### config.mk
export PLATFORM = asap7
export DESIGN_NAME = mem_stage_hs_flat
export DESIGN_NICKNAME = d
export VERILOG_FILES = /design/src/rtl/mem_pkg.sv /design/src/rtl/mem_stage_hs_if.sv /design/src/rtl/mem_lane_align.sv /design/src/rtl/mem_stage_hs.sv /design/src/flat_wrapper.sv
export SDC_FILE = /design/constraint.sdc
export NUM_CORES = 1
export LEC_CHECK = 0
export BUFFER_PORTS_ARGS = -buffer_cell BUFx2_ASAP7_75t_R
export CAP_MARGIN = 30
export CELL_PAD_IN_SITES_DETAIL_PLACEMENT = 0
export CELL_PAD_IN_SITES_GLOBAL_PLACEMENT = 1
export CORE_AREA = 1 1 14.9 15.1
export CORNER = TC
export DETAILED_ROUTE_END_ITERATION = 8
export DIE_AREA = 0 0 15.9 16.1
export PLACE_DENSITY_LB_ADDON = 0.1
export SYNTH_ARGS = -nofsm -noshare
export SYNTH_HDL_FRONTEND = slang
export SYNTH_SLANG_ARGS = --single-unit
### constraint.sdc
# times in ps, capacitances in fF
create_clock -name clk -period 240 [get_ports clk]
set_input_delay 48 -clock clk [delete_from_list [all_inputs] [get_ports clk]]
set_output_delay 48 -clock clk [all_outputs]
set_load 0.5 [all_outputs]
### src/rtl/mem_pkg.sv
// Shared definitions for the MEM stage: access-size encodings, FSM states and
// the byte-enable helper.
package mem_pkg;

    typedef enum logic [1:0] {
        SZ_B = 2'b00,
        SZ_H = 2'b01,
        SZ_W = 2'b10,
        SZ_D = 2'b11
    } size_e;

    typedef enum logic {
        ST_IDLE = 1'b0,
        ST_WAIT = 1'b1
    } state_e;

    // Byte enables for a 64-bit lane group; the offset is truncated to natural alignment.
    function automatic logic [7:0] be_for(input logic [1:0] size, input logic [2:0] addr);
        logic [7:0] ones;
        logic [2:0] off;
        unique case (size)
            SZ_B:    begin ones = 8'h01; off = addr;                end
            SZ_H:    begin ones = 8'h03; off = addr & 3'b110;       end
            SZ_W:    begin ones = 8'h0F; off = addr & 3'b100;       end
            default: begin ones = 8'hFF; off = 3'b000;              end
        endcase
        return ones << off;
    endfunction

endpackage

### src/rtl/mem_stage_hs_if.sv
// Data-memory request/acknowledge bus.
//   master: stage side (drives request, address, write data, byte enables)
//   slave : memory side (returns read data and acknowledge)
interface mem_stage_hs_if #(
    parameter int unsigned DATA_W = 32,
    parameter int unsigned ADDR_W = 32
);
    logic                  dm_req;
    logic                  dm_we;
    logic [ADDR_W-1:0]     dm_addr;
    logic [DATA_W-1:0]     dm_wdata;
    logic [DATA_W/8-1:0]   dm_be;
    logic [DATA_W-1:0]     dm_rdata;
    logic                  dm_ack;

    modport master (output dm_req, dm_we, dm_addr, dm_wdata, dm_be,
                    input  dm_rdata, dm_ack);
    modport slave  (input  dm_req, dm_we, dm_addr, dm_wdata, dm_be,
                    output dm_rdata, dm_ack);
endinterface

### src/rtl/mem_lane_align.sv
// Combinational lane logic: aligned address, byte enables, store-data replication,
// load lane extraction with sign/zero extension and misalignment detection.
// Ports: size/is_unsigned/addr/wdata/rdata in; addr_c/be_c/wdata_c/rdata_c/misalign_c out.
module mem_lane_align
    import mem_pkg::*;
#(
    parameter int unsigned DATA_W = 32,
    parameter int unsigned ADDR_W = 32
) (
    input  logic [1:0]          size,
    input  logic                is_unsigned,
    input  logic [ADDR_W-1:0]   addr,
    input  logic [DATA_W-1:0]   wdata,
    input  logic [DATA_W-1:0]   rdata,
    output logic [ADDR_W-1:0]   addr_c,
    output logic [DATA_W/8-1:0] be_c,
    output logic [DATA_W-1:0]   wdata_c,
    output logic [DATA_W-1:0]   rdata_c,
    output logic                misalign_c
);
    localparam int unsigned NB = DATA_W / 8;
    localparam int unsigned LB = (DATA_W == 64) ? 3 : 2;

    logic [1:0]        size_eff;
    logic [2:0]        off3;
    logic [2:0]        size_mask;
    logic [2:0]        off_al;
    logic [7:0]        be8;
    logic [DATA_W-1:0] sh;
    logic              sign;
    int unsigned       nbits;

    // A 32-bit datapath has no doubleword; treat it as a word.
    assign size_eff = (DATA_W == 32 && size == SZ_D) ? SZ_W : size;
    assign off3     = 3'(addr[LB-1:0]);
    assign addr_c   = {addr[ADDR_W-1:LB], {LB{1'b0}}};
    assign be8      = be_for(size_eff, off3);
    assign be_c     = be8[NB-1:0];

    always_comb begin
        unique case (size_eff)
            SZ_B:    size_mask = 3'b000;
            SZ_H:    size_mask = 3'b001;
            SZ_W:    size_mask = 3'b011;
            default: size_mask = 3'b111;
        endcase
    end

    assign misalign_c = |(off3 & size_mask);
    assign off_al     = off3 & ~size_mask;

    // Store data copied into every lane group of the access size.
    always_comb begin
        wdata_c = '0;
        for (int unsigned i = 0; i < NB; i++) begin
            unique case (size_eff)
                SZ_B:    wdata_c[8*i +: 8] = wdata[7:0];
                SZ_H:    wdata_c[8*i +: 8] = wdata[8*(i%2) +: 8];
                SZ_W:    wdata_c[8*i +: 8] = wdata[8*(i%4) +: 8];
                default: wdata_c[8*i +: 8] = wdata[8*i +: 8];
            endcase
        end
    end

    // Shift the addressed lane down to bit 0, then extend above the access width.
    always_comb begin
        sh    = rdata >> {off_al, 3'b000};
        nbits = 32'd8 << size_eff;
        unique case (size_eff)
            SZ_B:    sign = sh[7];
            SZ_H:    sign = sh[15];
            SZ_W:    sign = sh[31];
            default: sign = sh[DATA_W-1];
        endcase
        sign    = sign & ~is_unsigned;
        rdata_c = '0;
        for (int unsigned j = 0; j < DATA_W; j++) begin
            rdata_c[j] = (j < nbits) ? sh[j] : sign;
        end
    end

endmodule

### src/rtl/mem_stage_hs.sv
// MEM pipeline stage with req/ack data-memory handshake, stall generation and the
// registered MEM/WB boundary.
// Ports: clk, rst (async active-low); ex_* EX/MEM inputs; mem_stall; dm (memory bus,
// master side); wb_* registered MEM/WB outputs.
// Build option: MEM_MISALIGN_TRAP_EN makes misaligned accesses complete without a
// memory request and raise wb_misalign; otherwise the low address bits are truncated.
module mem_stage_hs
    import mem_pkg::*;
#(
    parameter int unsigned DATA_W     = 32,
    parameter int unsigned ADDR_W     = 32,
    parameter int unsigned REG_ADDR_W = 5
) (
    input  logic                  clk,
    input  logic                  rst,
    input  logic                  ex_valid,
    input  logic                  ex_mem_read,
    input  logic                  ex_mem_write,
    input  logic                  ex_mem_to_reg,
    input  logic                  ex_reg_write,
    input  logic [1:0]            ex_size,
    input  logic                  ex_unsigned,
    input  logic [DATA_W-1:0]     ex_alu_result,
    input  logic [DATA_W-1:0]     ex_write_data,
    input  logic [REG_ADDR_W-1:0] ex_write_reg,
    output logic                  mem_stall,
    mem_stage_hs_if.master        dm,
    output logic                  wb_valid,
    output logic                  wb_mem_to_reg,
    output logic                  wb_reg_write,
    output logic [DATA_W-1:0]     wb_read_data,
    output logic [DATA_W-1:0]     wb_alu_result,
    output logic [REG_ADDR_W-1:0] wb_write_reg,
    output logic                  wb_misalign
);
`ifdef MEM_MISALIGN_TRAP_EN
    localparam bit TRAP_EN = 1'b1;
`else
    localparam bit TRAP_EN = 1'b0;
`endif

    state_e                state_q, state_d;
    logic                  wb_valid_q, wb_valid_d;
    logic                  wb_mem_to_reg_q, wb_mem_to_reg_d;
    logic                  wb_reg_write_q, wb_reg_write_d;
    logic [DATA_W-1:0]     wb_read_data_q, wb_read_data_d;
    logic [DATA_W-1:0]     wb_alu_result_q, wb_alu_result_d;
    logic [REG_ADDR_W-1:0] wb_write_reg_q, wb_write_reg_d;
    logic                  wb_misalign_q, wb_misalign_d;

    logic                  mem_op, trap, req, stall, load_wb, req_on;
    logic [ADDR_W-1:0]     addr_c;
    logic [DATA_W/8-1:0]   be_c;
    logic [DATA_W-1:0]     wdata_c, rdata_c;
    logic                  misalign_c;

    mem_lane_align #(.DATA_W(DATA_W), .ADDR_W(ADDR_W)) u_align (
        .size        (ex_size),
        .is_unsigned (ex_unsigned),
        .addr        (ADDR_W'(ex_alu_result)),
        .wdata       (ex_write_data),
        .rdata       (dm.dm_rdata),
        .addr_c      (addr_c),
        .be_c        (be_c),
        .wdata_c     (wdata_c),
        .rdata_c     (rdata_c),
        .misalign_c  (misalign_c)
    );

    assign mem_op = ex_valid & (ex_mem_read | ex_mem_write);
    assign trap   = TRAP_EN & mem_op & misalign_c;

    // Next state, request/stall, and MEM/WB register inputs (bubble by default).
    always_comb begin
        state_d = state_q;
        req     = 1'b0;
        stall   = 1'b0;
        load_wb = 1'b0;
        unique case (state_q)
            ST_IDLE: begin
                if (mem_op && !trap) begin
                    req = 1'b1;
                    if (dm.dm_ack) begin
                        load_wb = 1'b1;
                    end else begin
                        stall   = 1'b1;
                        state_d = ST_WAIT;
                    end
                end else begin
                    load_wb = 1'b1;
                end
            end
            ST_WAIT: begin
                req = 1'b1;
                if (dm.dm_ack) begin
                    load_wb = 1'b1;
                    state_d = ST_IDLE;
                end else begin
                    stall = 1'b1;
                end
            end
            default: state_d = ST_IDLE;
        endcase

        wb_valid_d      = 1'b0;
        wb_mem_to_reg_d = 1'b0;
        wb_reg_write_d  = 1'b0;
        wb_read_data_d  = '0;
        wb_alu_result_d = '0;
        wb_write_reg_d  = '0;
        wb_misalign_d   = 1'b0;
        if (load_wb) begin
            wb_valid_d      = ex_valid;
            wb_mem_to_reg_d = ex_mem_to_reg;
            wb_reg_write_d  = ex_valid & ex_reg_write & ~trap;
            wb_alu_result_d = ex_alu_result;
            wb_write_reg_d  = ex_write_reg;
            wb_misalign_d   = trap;
            // Read+write together is a store, so no load data is returned.
            if (mem_op && ex_mem_read && !ex_mem_write && !trap) begin
                wb_read_data_d = rdata_c;
            end
        end
    end

    // State and MEM/WB registers.
    always_ff @(posedge clk or negedge rst) begin
        if (!rst) begin
            state_q         <= ST_IDLE;
            wb_valid_q      <= 1'b0;
            wb_mem_to_reg_q <= 1'b0;
            wb_reg_write_q  <= 1'b0;
            wb_read_data_q  <= '0;
            wb_alu_result_q <= '0;
            wb_write_reg_q  <= '0;
            wb_misalign_q   <= 1'b0;
        end else begin
            state_q         <= state_d;
            wb_valid_q      <= wb_valid_d;
            wb_mem_to_reg_q <= wb_mem_to_reg_d;
            wb_reg_write_q  <= wb_reg_write_d;
            wb_read_data_q  <= wb_read_data_d;
            wb_alu_result_q <= wb_alu_result_d;
            wb_write_reg_q  <= wb_write_reg_d;
            wb_misalign_q   <= wb_misalign_d;
        end
    end

    // Bus and stall are combinational; all are held at 0 while reset is asserted.
    assign req_on      = req & rst;
    assign mem_stall   = stall & rst;
    assign dm.dm_req   = req_on;
    assign dm.dm_we    = req_on & ex_mem_write;
    assign dm.dm_addr  = req_on ? addr_c  : '0;
    assign dm.dm_wdata = (req_on && ex_mem_write) ? wdata_c : '0;
    assign dm.dm_be    = req_on ? be_c    : '0;

    assign wb_valid      = wb_valid_q;
    assign wb_mem_to_reg = wb_mem_to_reg_q;
    assign wb_reg_write  = wb_reg_write_q;
    assign wb_read_data  = wb_read_data_q;
    assign wb_alu_result = wb_alu_result_q;
    assign wb_write_reg  = wb_write_reg_q;
    assign wb_misalign   = wb_misalign_q;

endmodule
### src/flat_wrapper.sv
// flat-port wrapper written by rule: the top's interface ports become plain ports
module mem_stage_hs_flat import mem_pkg::*;
#(
    parameter int unsigned DATA_W     = 32,
    parameter int unsigned ADDR_W     = 32,
    parameter int unsigned REG_ADDR_W = 5
)
  (clk, rst, ex_valid, ex_mem_read, ex_mem_write, ex_mem_to_reg, ex_reg_write, ex_size, ex_unsigned, ex_alu_result, ex_write_data, ex_write_reg, mem_stall, wb_valid, wb_mem_to_reg, wb_reg_write, wb_read_data, wb_alu_result, wb_write_reg, wb_misalign, dm_dm_req, dm_dm_we, dm_dm_addr, dm_dm_wdata, dm_dm_be, dm_dm_rdata, dm_dm_ack);
  mem_stage_hs_if #(.DATA_W(DATA_W), .ADDR_W(ADDR_W)) dm_i ();
  input  logic clk;
  input  logic rst;
  input  logic ex_valid;
  input  logic ex_mem_read;
  input  logic ex_mem_write;
  input  logic ex_mem_to_reg;
  input  logic ex_reg_write;
  input  logic [1:0] ex_size;
  input  logic ex_unsigned;
  input  logic [DATA_W-1:0] ex_alu_result;
  input  logic [DATA_W-1:0] ex_write_data;
  input  logic [REG_ADDR_W-1:0] ex_write_reg;
  output logic mem_stall;
  output logic wb_valid;
  output logic wb_mem_to_reg;
  output logic wb_reg_write;
  output logic [DATA_W-1:0] wb_read_data;
  output logic [DATA_W-1:0] wb_alu_result;
  output logic [REG_ADDR_W-1:0] wb_write_reg;
  output logic wb_misalign;
  output wire logic [$bits(dm_i.dm_req)-1:0] dm_dm_req;
  output wire logic [$bits(dm_i.dm_we)-1:0] dm_dm_we;
  output wire logic [$bits(dm_i.dm_addr)-1:0] dm_dm_addr;
  output wire logic [$bits(dm_i.dm_wdata)-1:0] dm_dm_wdata;
  output wire logic [$bits(dm_i.dm_be)-1:0] dm_dm_be;
  input wire logic [$bits(dm_i.dm_rdata)-1:0] dm_dm_rdata;
  input wire logic [$bits(dm_i.dm_ack)-1:0] dm_dm_ack;
  assign dm_dm_req = dm_i.dm_req;
  assign dm_dm_we = dm_i.dm_we;
  assign dm_dm_addr = dm_i.dm_addr;
  assign dm_dm_wdata = dm_i.dm_wdata;
  assign dm_dm_be = dm_i.dm_be;
  assign dm_i.dm_rdata = dm_dm_rdata;
  assign dm_i.dm_ack = dm_dm_ack;
  mem_stage_hs #(.DATA_W(DATA_W), .ADDR_W(ADDR_W), .REG_ADDR_W(REG_ADDR_W)) u_core (.clk(clk), .rst(rst), .ex_valid(ex_valid), .ex_mem_read(ex_mem_read), .ex_mem_write(ex_mem_write), .ex_mem_to_reg(ex_mem_to_reg), .ex_reg_write(ex_reg_write), .ex_size(ex_size), .ex_unsigned(ex_unsigned), .ex_alu_result(ex_alu_result), .ex_write_data(ex_write_data), .ex_write_reg(ex_write_reg), .mem_stall(mem_stall), .dm(dm_i), .wb_valid(wb_valid), .wb_mem_to_reg(wb_mem_to_reg), .wb_reg_write(wb_reg_write), .wb_read_data(wb_read_data), .wb_alu_result(wb_alu_result), .wb_write_reg(wb_write_reg), .wb_misalign(wb_misalign));
endmodule
# --- After elaboration in Yosys (flattened, before gate mapping) ---
# Cells that the tools add are included.
totals:
  ff_bits: 73
  latchBits: 0
  ramBits: 0
  romBits: 0
  word_cells: 120
  n_memories: 0
op_classes:
  addsub: 0
  n_mul: 0
  n_div: 0
  magnitude_cmp: 32
  n_eq_ne: 3
  n_shift: 3
  mux: 58
  n_bitwise: 11
  n_reduce_logical: 6
op_table:
  columns: ["op", "count"]
  rows:
  - ["5-bit by 32-bit < comparator with 1-bit output (first input constant)", 16]
  - ["4-bit by 32-bit < comparator with 1-bit output (first input constant)", 8]
  - ["32-bit 2-to-1 mux", 5]
  - ["3-bit by 32-bit < comparator with 1-bit output (first input constant)", 4]
  - ["1-bit by 32-bit < comparator with 1-bit output (first input constant)", 2]
  - ["2-bit by 32-bit < comparator with 1-bit output (first input constant)", 2]
  - ["1-bit 2-to-1 mux", 40]
  - ["4-bit by 2-bit << shifter with 32-bit output (first input constant)", 1]
  - ["32-bit by 6-bit right shift with 32-bit output", 1]
  - ["8-bit case mux with 3 select lines", 1]
  - ["8-bit 2-to-1 mux", 2]
  - ["8-bit case mux with 2 select lines", 1]
  - ["3-bit case mux with 3 select lines", 1]
  - ["1-bit case mux with 2 select lines", 4]
  - ["8-bit by 3-bit << shifter with 4-bit output", 1]
  - ["1-bit AND", 6]
  - ["5-bit 2-to-1 mux", 1]
  - ["2-bit equality test (second input constant)", 2]
  - ["4-bit 2-to-1 mux", 1]
  - ["2-bit case mux with 2 select lines", 1]
  - ["2-bit by 3-bit AND with 3-bit output", 1]
  - ["1-bit logical AND", 3]
  - ["3-bit NOT", 1]
  - ["2-bit by 1-bit equality test with 1-bit output (second input constant)", 1]
  - ["6 further kinds", 7]

# --- Longest topological paths before layout ---
# Gate-level depths: netlist of the first run.
logic_depth:
  ltp_word: 12
  mapped_depth: 7

# --- Modules after synthesis ---
# Synthesis of the first run repeated with hierarchy kept, for this count alone.
unflattened:
  hier_cells: 537
  hier_area_um2: 66.601
modules_own_cells:
  columns: ["module", "instances", "cells_each", "area_per_inst_um2", "seq_area_each_um2"]
  rows:
  - ["mem_stage_hs", 1, 315, 46.496, 27.673]
  - ["mem_lane_align", 1, 222, 20.106, 0.000]

# --- Least setup slack after synthesis of the first run ---
# No wires, ideal clock.
synth_path:
  kind: "input -> register"
  start: "input ex_alu_result[0]"
  end: "register u_core.wb_read_data_q[16], in the netlist u_core.wb_read_data[16]"
  arrival_time_ps: 227.2
  required_time_ps: 231.6
  path_slack_ps: 4.4
  stages: 7
  n_path_buf: 2
  cell_sequence: "BUFx6f AND2x4 AO21x1 OA211x2 OA211x2 BUFx6f AO21x2"
synth_via:
  elab_chain_cells: 7
synth_rtl:
  columns: ["element", "line_no", "rtl"]
  rows:
  - ["from (decl)", "flat_wrapper.sv:19", "input logic [DATA_W-1:0] ex_alu_result;"]
  - ["2-bit by 3-bit AND with 3-bit output *", "mem_lane_align.sv:50", "assign off_al = off3 & ~size_mask;"]
  - ["32-bit by 6-bit right shift with 32-bit output *", "mem_lane_align.sv:67", "sh = rdata >> {off_al, 3'b000};"]
  - ["1-bit case mux with 2 select lines", "mem_lane_align.sv:69", "unique case (size_eff)"]
  - ["1-bit AND", "mem_lane_align.sv:75", "sign = sign & ~is_unsigned;"]
  - ["1-bit 2-to-1 mux *", "mem_lane_align.sv:78", "rdata_c[j] = (j < nbits) ? sh[j] : sign;"]
  - ["32-bit 2-to-1 mux *", "mem_stage_hs.sv:120", "if (mem_op && ex_mem_read && !ex_mem_write && !trap) begin"]
  - ["32-bit 2-to-1 mux *", "mem_stage_hs.sv:112", "if (load_wb) begin"]
  - ["net u_core.wb_read_data_d[16]", "mem_stage_hs.sv:46", "logic [DATA_W-1:0] wb_read_data_q, wb_read_data_d;"]
  - ["to (signal assigned)", "mem_stage_hs.sv:142", "wb_read_data_q <= wb_read_data_d;"]
  - ["to (decl)", "mem_stage_hs.sv:46", null]
# Mark *: on every way through the listed nets, which the timed path passes. The rest lies on a longest branch.

# --- Worst setup path in the final report of the first run ---
layout_path:
  start: "register u_core.state_q"
  end: "output dm_dm_wdata[30]"
layout_via:
  elab_chain_cells: 5
layout_rtl:
  columns: ["element", "line_no", "rtl"]
  rows:
  - ["from (decl)", "mem_stage_hs.sv:42", "state_e state_q, state_d;"]
  - ["from (signal assigned)", "mem_stage_hs.sv:138", "state_q <= state_d;"]
  - ["1-bit NOT", null, null]
  - ["1-bit case mux with 2 select lines *", "mem_stage_hs.sv:79", "unique case (state_q)"]
  - ["1-bit AND *", "mem_stage_hs.sv:150", "assign req_on = req & rst;"]
  - ["1-bit logical AND *", "mem_stage_hs.sv:155", "assign dm.dm_wdata = (req_on && ex_mem_write) ? wdata_c : '0;"]
  - ["32-bit 2-to-1 mux *", "mem_stage_hs.sv:155", null]
  - ["to (decl)", "flat_wrapper.sv:33", "output wire logic [$bits(dm_i.dm_wdata)-1:0] dm_dm_wdata;"]
# Mark *: on every way between the ends. The rest lies on a longest branch, timed or not.

==> impl_metrics.py, run 1 <==
metrics = {
    "status": {
        "outcome": "finished with violations",
        "violations": "negative setup slack",
    },
    "route": {
        "dr.pass1.iters": 4,
        "vias": 5471,
        "antenna_left": 0,
        "detail_route.drc_violations": 0,
        "viasPerCell": 5.83,
        "routedWlPerCell_um": 1.97,
        "drtIter0Drc": 103,
        "drt_wl_total_mm": 1.85,
    },
    "pwr": {
        "power.density_nw_per_um2": 8050,
        "ir_drop_uv": 2910,
        "power.leakage_nw": 72.2,
        "totalPowerFinal_mw": 0.716,
    },
    "logic_synthesis": {
        "synth-xor-area-share_pct": 0,
        "synthTopCellsByCount": "97 x AND2x2, 79 x INVx1, 73 x DFFASRHQNx1",
        "synth_area_leaders": "DFFASRHQNx1 47%, AND2x2 15%, AO21x1 8.2%",
        "netlist_area_sq_um": 58.5,
        "yosysWarnings": 1,
        "ys_seq_area_share_pct": 47.3,
        "synth_area_leader_cell": "DFFASRHQNx1",
        "synth_comb_area_leader": "simple AND/OR/NAND/NOR gates",
        "async_reset_ff_share_pct": 100,
        "synth.top_cell.area_share_pct": 47.3,
        "yosys.cell_count.top_type": "AND2x2",
        "synth-simple-area-share_pct": 25.1,
        "synthAdderAreaFrac_pct": 0,
        "synthDistinctLibCells": 23,
        "synthFlopType": "DFFASRHQNx1",
        "syn_inst": 454,
        "synth_area_per_cell_sq_um": 0.129,
        "synth_compound_area_share_pct": 17.0,
        "ys_ff_latch": 73,
    },
    "global_route": {
        "grt_pass1_vias": 5241,
        "grt_use_total_pct": 8.48,
        "overflow": 0,
        "grt_max_degree": 52,
        "grt_pass1_wl_mm": 2.72,
    },
    "sta": {
        "fin_crit_sh_pct": 127,
        "finalHoldViolCount": 0,
        "tightest_slew_ps": 108,
        "slew_violations": 0,
        "fin_tns_setup_ps": -4106,
        "setup_ws_ps": -64.5,
        "rsz0062_at_grt": "true",
        "post-route-min-period_ps": 305,
        "setup_viol": 69,
        "skew_ps": 3.56,
        "clock.fmax_ghz": 3.28,
        "relSlewSlack_pct": 66.1,
        "fin_hold_ws_ps": 0.905,
    },
    "floorplanning": {
        "ioPinCount": 256,
        "rows": 51,
        "coreArea_sq_um": 190,
        "dieArea_sq_um": 256,
        "dieHeight_um": 16.1,
        "initial_core_util_pct": 30.7,
        "chipWidth_um": 15.9,
    },
    "clock_network": {
        "clock-root-buffer": "BUFx4",
        "cts.path.max_buffers": 2,
        "clock_latency_ps": 63,
        "htree_levels": 3,
        "numCtsBuffers": 9,
        "clock_sinks": 73,
        "path_clk_slew_ps": 24,
        "cts_tree": "built",
    },
    "setup_path": {
        "critical-path-top-delay-family": "flip-flops",
        "critPathMaxFanout": 9,
        "worstSetupPathType": "reg -> out",
        "critPathCaptureType": "primary output",
        "worstPathRequired_ps": 192,
        "cp_cell_sequence": "NAND2x1 > AND3x2 > BUFx6f > OA211x2 > BUFx2",
        "slowest_stage": "DFFASRHQNx1",
        "critical_path_buf_inv_count": 2,
        "critical-path-max-stage-delay_ps": 66,
        "worstPathArrival_ps": 257,
        "startpoint_type": "register",
    },
    "flow_run": {
        "drv_cap": 0,
    },
    "final_layout": {
        "design_area_sq_um": 88.9,
        "syn_to_final_growth_pct": 52.0,
        "instances_no_fill": 939,
        "antenna_cells": 0,
        "nets": 944,
        "nFillCells": 1066,
        "drive_gt1_share_pct": 58.2,
    },
    "placed_design": {
        "place_hpwl_mm": 1.45,
        "gp_congestion": 0.561,
        "placed_cell_area_sq_um": 83.9,
        "dp_cells": 881,
        "port_buffers": 252,
    },
    "min_path": {
        "hold_path_class": "in -> async",
    },
}
[cell families after synthesis]
group,after synthesis
flip-flops,73
AND/OR/NAND/NOR,167
AO/OA/AOI/OAI,99
other,2
buffers and inverters,113
[worst paths after layout]
kind	start	endpoint	slack (ps)	cells past startpoint
max	u_core.state_q	dm_dm_wdata[30]	-65	5
min	rst	u_core.wb_write_reg[1]	0.9	2
max reg2reg	u_core.state_q	u_core.wb_alu_result[2]	59	3
min reg2reg	u_core.state_q	u_core.state_q	108	3
max in group asynchronous	rst	u_core.wb_read_data[22]	114	3
min in group clk	dm_dm_rdata[18]	u_core.wb_read_data[18]	5	2
[cell type report]
type	count	area, sq um	area share [%]
Sequential cell	73	27.7	31.1
Timing Repair Buffer	326	25.2	28.3
Multi-Input combinational cell	266	24.7	27.8
Inverter	80	3.51	3.95
Tie cell	76	3.32	3.74
Tap cell	102	2.97	3.34
Clock buffer	10	0.991	1.11
Clock inverter	6	0.525	0.590
[layer usage]
layer / wire (um) / GRT usage, % / vias up
M2: 667 / 17.6 / 2806
M3: 791 / 15.2 / 402
M6: 0 / 0 / 0
M1: - / - / 2122
M5: 135 / 4.26 / 0
M4: 256 / 5.09 / 141
M7: 0 / 0 / -
[metrics by stage]
stage,worst slack [ps],util [%]
after floorplan,4.39,-
after global placement,-32.8,44.1
after detailed placement,-34.6,44.1
after CTS,-67.5,45.7
after global routing,-76.2,46.7
final,-64.5,46.7
[cell usage in the layout, fill, tap and decap left out, drive strengths merged]
cell type	n
NOR2	2
OR3	1
AO32	1
AO221	8
DFFASRHQN	73
TIEHI	73
OAI21	1
NAND2	3
TIELO	3
OA211	19
AND4	1
AND2	98
OA21	5
AND3	53
INV	86
OR2	9
AO21	65
BUF	336
[power by group]
group | switching, mW | internal, mW
clock | 0.139 | 0.0842
sequential | 0.00504 | 0.258
combinational | 0.100 | 0.130
[repair_timing]
action	in CTS	in global routing
setup buffers	1	0
hold buffers	13	26
pin swaps	2	2
gates resized for setup	12	1
endpoints found under the setup margin	69	69
endpoints found under the hold margin	13	26
cloned	2	0
Note: power is estimated with default switching activity, not from simulation.
==> inputs of run 2 (changes only) <==
Settings changed: CORE_AREA 1 1 14.9 15.1 to 1 1 15.6 15.8, DIE_AREA 0 0 15.9 16.1 to 0 0 16.6 16.8, SYNTH_HIERARCHICAL set to 1, SYNTH_MINIMUM_KEEP_SIZE set to 0.
==> run 2 against run 1 <==
  * The flow still finishes with violations (negative setup slack)
  * Die area grew 8.9%
  * Via count shrank 0.48%
  * Register-to-register slack lost 20 ps
  * Sequential power is essentially flat
  * Synthesized cell count grew 18%
  * Power grew 8.1%
  * Clock-buffer cell count shrank 1
  * Worst hold slack gained 6.4 ps
  * Combinational power grew 18%
==> impl_metrics.py, run 2 <==
metrics = {
    "clock_network": {
        "clock-root-buffer": "BUFx4",
        "path_clk_slew_ps": 26,
        "numCtsBuffers": 9,
        "clock_sinks": 73,
        "htree_levels": 3,
        "cts.path.max_buffers": 2,
        "cts_tree": "built",
        "clock_latency_ps": 63,
    },
    "setup_path": {
        "worstPathRequired_ps": 192,
        "worstSetupPathType": "reg -> out",
        "critPathCaptureType": "primary output",
        "worstPathArrival_ps": 255,
        "startpoint_type": "register",
        "critPathMaxFanout": 12,
    },
    "pwr": {
        "combPwrFrac_pct": 35.0,
        "power.leakage_nw": 84.6,
        "intPower_mw": 0.504,
        "seqPwrFrac_pct": 33.9,
        "switching_power_mw": 0.270,
        "power.density_nw_per_um2": 8010,
        "ir_drop_uv": 2400,
        "swShare_pct": 34.9,
        "totalPowerFinal_mw": 0.774,
        "pwr-share-clk_pct": 31.1,
    },
    "flow_run": {
        "drv_cap": 0,
    },
    "placed_design": {
        "port_buffers": 252,
        "dpl_worst_slack_ps": -28.5,
        "gp_congestion": 0.547,
        "dp_cells": 926,
        "place_hpwl_mm": 1.47,
        "placed_cell_area_sq_um": 88.1,
    },
    "sta": {
        "post-route-min-period_ps": 303,
        "fin_tns_setup_ps": -3899,
        "slew_violations": 0,
        "skew_ps": 2.86,
        "rsz0062_at_grt": "true",
        "setup_ws_ps": -63.1,
        "relSlewSlack_pct": 72.5,
        "finalHoldViolCount": 0,
        "fin_hold_ws_ps": 7.26,
        "tightest_slew_ps": 87.9,
        "fin_crit_sh_pct": 126,
        "clock.fmax_ghz": 3.30,
        "setup_viol": 69,
    },
    "route": {
        "viasPerCell": 5.52,
        "dr.pass1.iters": 2,
        "antenna_left": 0,
        "drtIter0Drc": 65,
        "routedWlPerCell_um": 1.86,
        "drt_wl_total_mm": 1.84,
        "detail_route.drc_violations": 0,
        "vias": 5445,
    },
    "final_layout": {
        "utilization_pct": 45.6,
        "nFillCells": 1220,
        "drive_gt1_share_pct": 63.5,
        "design_area_sq_um": 96.6,
        "regArea_sq_um": 27.7,
        "nets": 986,
        "final_cell_mix": "269 x BUFx2, 144 x AND2x2, 79 x INVx1",
        "layout_commonest_cell": "BUFx2",
        "multiInputGateArea_sq_um": 29.7,
        "antenna_cells": 0,
        "instances_no_fill": 987,
        "syn_to_final_growth_pct": 45.5,
    },
    "floorplanning": {
        "dieHeight_um": 16.8,
        "initial_core_util_pct": 31.4,
        "coreArea_sq_um": 212,
        "chipWidth_um": 16.6,
        "rows": 54,
        "dieArea_sq_um": 279,
        "ioPinCount": 256,
    },
    "logic_synthesis": {
        "netlist_area_sq_um": 66.4,
        "yosysWarnings": 34,
        "syn_inst": 535,
        "synth_area_per_cell_sq_um": 0.124,
    },
    "status": {
        "violations": "negative setup slack",
        "outcome": "finished with violations",
    },
    "global_route": {
        "overflow": 0,
        "grt_max_degree": 70,
        "grt_pass1_vias": 5611,
        "grt_pass1_wl_mm": 2.87,
        "grt_use_total_pct": 8.07,
    },
    "min_path": {
        "hold_path_class": "in -> reg",
    },
}
==> run 2: routing by layer <==
layer  global-route usage, %  part of all wire (%)  routed length, um  up-vias
M7                         0                     0                  0        -
M6                         0                     0                  0        0
M5                      3.44                   6.7                123        2
M4                      3.96                    11                194      140
M3                      15.2                    45                820      347
M2                      17.1                    38                700     2758
M1                         -                     -                  -     2198
==> run 2: worst paths after layout <==
path	start	slack [ps]	endpoint	cells after the start
max in group asynchronous	rst	142	u_core/wb_read_data[28]	3
min in group asynchronous	rst	8	u_core/wb_alu_result[27]	3
max	u_core/state_q	-63	dm_dm_wdata[26]	5
min reg2reg	u_core/state_q	119	u_core/wb_valid	4
min	ex_valid	7	u_core/wb_valid	2
max reg2reg	u_core/state_q	39	u_core/wb_alu_result[22]	5
==> run 2: critical path, cell delays in order, from the launching register on <==
cell and delay (ps):
DFFASRHQNx1 63, INVx1 10, OA211x2 45, BUFx6f 29
AND2x2 22, BUFx2 19
==> run 2: what timing repair did <==
action                                  4_1_cts  5_1_grt
pin swaps                                     5        8
hold buffers                                 39        0
gates cloned                                  3        0
gates resized for setup                      48       26
setup buffers                                 2        0
hold endpoints to repair                     41        0
endpoints found under the setup margin       69       69
==> run 2: layout make-up <==
| cell class | instances | share of cell area [%] |
|---|---|---|
| well taps | 108 | 3.26 |
| flip-flops and latches | 73 | 28.6 |
| clock inverters | 7 | 0.996 |
| inverters | 80 | 3.70 |
| tie cells | 76 | 3.44 |
| repair buffers | 329 | 28.3 |
| multi-input cells | 305 | 30.8 |
| clock buffers | 9 | 0.951 |
==> run 2: power groups by stage <==
| stage | combinational (mW) | clock, mW | sequential [mW] |
|---|---|---|---|
| floorplan | 0.154 | 0 | 0.270 |
| global placement | 0.240 | 0 | 0.270 |
| detailed placement | 0.242 | 0 | 0.271 |
| CTS | 0.264 | 0.247 | 0.263 |
| global route | 0.286 | 0.257 | 0.263 |
| finish | 0.271 | 0.240 | 0.263 |
==> inputs of run 3 (changes only) <==
Settings changed: CORE_AREA 1 1 15.6 15.8 to 1 1 13 16.2, DIE_AREA 0 0 16.6 16.8 to 0 0 14 17.2, PLACE_DENSITY set to 0.91, PLACE_DENSITY_LB_ADDON 0.1 to not set.
Clock period 240 ps to 380 ps, I/O delays scaled along.
==> run 3 against run 2 <==
  * The run now ends clean
  * Cell count is 6.7% lower
  * Worst hold slack better by 19 ps
  * Setup slack better by 77 ps
  * Via count is 5.5% lower
==> impl_metrics.py, run 3 (synthesis gave the netlist of run 2 again) <==
metrics = {
    "setup_path": {
        "critPathMaxFanout": 33,
        "worstSetupPathType": "reg -> out",
        "startpoint_type": "register",
        "r2r-start": "u_core/state_q",
        "worstPathArrival_ps": 290,
        "critPathCaptureType": "primary output",
        "regToRegSetupSlack_ps": 155,
        "worstPathRequired_ps": 304,
        "r2r_cells": 2,
        "r2r_end": "u_core/wb_write_reg[2]",
    },
    "global_route": {
        "grt_use_total_pct": 8.21,
        "grt_max_degree": 42,
        "grt_pass1_vias": 4947,
        "grt_pass1_wl_mm": 2.51,
        "overflow": 0,
    },
    "route": {
        "wl_m2_um": 522,
        "drt_wl_total_mm": 1.66,
        "antenna_left": 0,
        "m3_length_um": 739,
        "dr.pass1.iters": 4,
        "m4_wirelength_um": 293,
        "viasPerCell": 5.59,
        "vias": 5145,
        "routedWlPerCell_um": 1.80,
        "detail_route.drc_violations": 0,
        "drtIter0Drc": 75,
    },
    "clock_network": {
        "cts.path.max_buffers": 2,
        "htree_levels": 3,
        "clock_sinks": 73,
        "postCtsHoldBufs": 0,
        "cts_setup_buffers": 0,
        "clock-root-buffer": "BUFx4",
        "path_clk_slew_ps": 23,
        "numCtsBuffers": 9,
        "clock_latency_ps": 62,
        "cts_resized": 0,
        "cts_tree": "built",
    },
    "final_layout": {
        "nets": 917,
        "final_cell_mix": "252 x BUFx2, 163 x AND2x2, 79 x INVx1",
        "design_area_sq_um": 86.9,
        "nFillCells": 988,
        "antenna_cells": 0,
        "utilization_pct": 48.2,
        "drive_gt1_share_pct": 60.2,
        "layout_commonest_cell": "BUFx2",
        "syn_to_final_growth_pct": 30.9,
    },
    "placed_design": {
        "gp_congestion": 0.558,
        "place_hpwl_mm": 1.37,
        "port_buffers": 252,
        "placed_cell_area_sq_um": 85.5,
        "dpl_worst_slack_ps": 24.0,
    },
    "min_path": {
        "worstHoldStart": "ex_reg_write",
        "whs_endpoint": "u_core/wb_reg_write",
        "worstHoldPathCells": 2,
        "hold_path_class": "in -> reg",
    },
    "sta": {
        "fin_crit_sh_pct": 96.4,
        "slew_violations": 0,
        "clock.fmax_ghz": 2.73,
        "setup_viol": 0,
        "skew_ps": 3.21,
        "fin_hold_ws_ps": 26.6,
        "rsz0062_at_grt": "false",
        "post-route-min-period_ps": 366,
        "setup_ws_ps": 13.6,
        "finalHoldViolCount": 0,
        "tightest_slew_ps": 151,
        "fin_tns_setup_ps": 0,
        "relSlewSlack_pct": 52.7,
    },
    "flow_run": {
        "drv_cap": 0,
    },
    "floorplanning": {
        "dieHeight_um": 17.2,
        "ioPinCount": 256,
        "coreArea_sq_um": 180,
        "dieArea_sq_um": 241,
        "rows": 56,
        "initial_core_util_pct": 36.8,
        "chipWidth_um": 14,
    },
    "status": {
        "outcome": "completed",
    },
    "pwr": {
        "ir_drop_uv": 1990,
        "power.leakage_nw": 68.6,
        "power.density_nw_per_um2": 5120,
    },
}
==> run 3: cell types whose count changed in the layout (fill, tap and decap cells not counted), sizes merged <==
cell	delta
BUF	-69
CKINVDC	-1
==> run 3: report_power, final <==
part / switching (mW) / internal, mW
combinational: 0.0630 / 0.0801
sequential: 0.00338 / 0.163
clock: 0.0845 / 0.0508
total: 0.151 / 0.294
==> run 3: final cells by class <==
cell class	count	area, sq um	share of cell area [%]
timing repair buffer	260	19.1	21.9
clock inverter	6	0.539	0.621
multi-input combinational	305	28.6	32.9
tap	112	3.27	3.76
tie	76	3.32	3.82
clock buffer	9	0.919	1.06
sequential	73	27.7	31.8
inverter	80	3.57	4.11
==> run 3: routing by layer <==
metal	vias up	share of wire [%]	GRT usage, %
M7	-	0	0
M6	0	0	0
M5	0	6.1	3.62
M4	100	18	6.16
M3	409	45	15.5
M2	2577	32	15.5
M1	2059	-	-
==> run 3: per-stage QoR <==
stage | total power [mW] | instances
floorplan | 0.268 | 608
global placement | 0.314 | 906
detailed placement | 0.315 | 906
CTS | 0.448 | 921
global route | 0.462 | 921
finish | 0.445 | 921
==> run 3: critical path, cell delays in order, from the launching register on <==
cell,delay [ps]
DFFASRHQNx1,75
INVx1,15
OA211x2,68
AND2x2,38
BUFx2,19
==> run 3: worst max-delay path by stage <==
stage / start / cells after the start / endpoint
floorplan: ex_size[1] / 6 / dm_dm_be[2]
global placement: ex_size[0] / 6 / dm_dm_be[2]
detailed placement: ex_size[0] / 6 / dm_dm_be[2]
CTS: u_core/state_q / 4 / dm_dm_wdata[18]
global route: u_core/state_q / 4 / dm_dm_wdata[27]
finish: u_core/state_q / 4 / dm_dm_wdata[30]
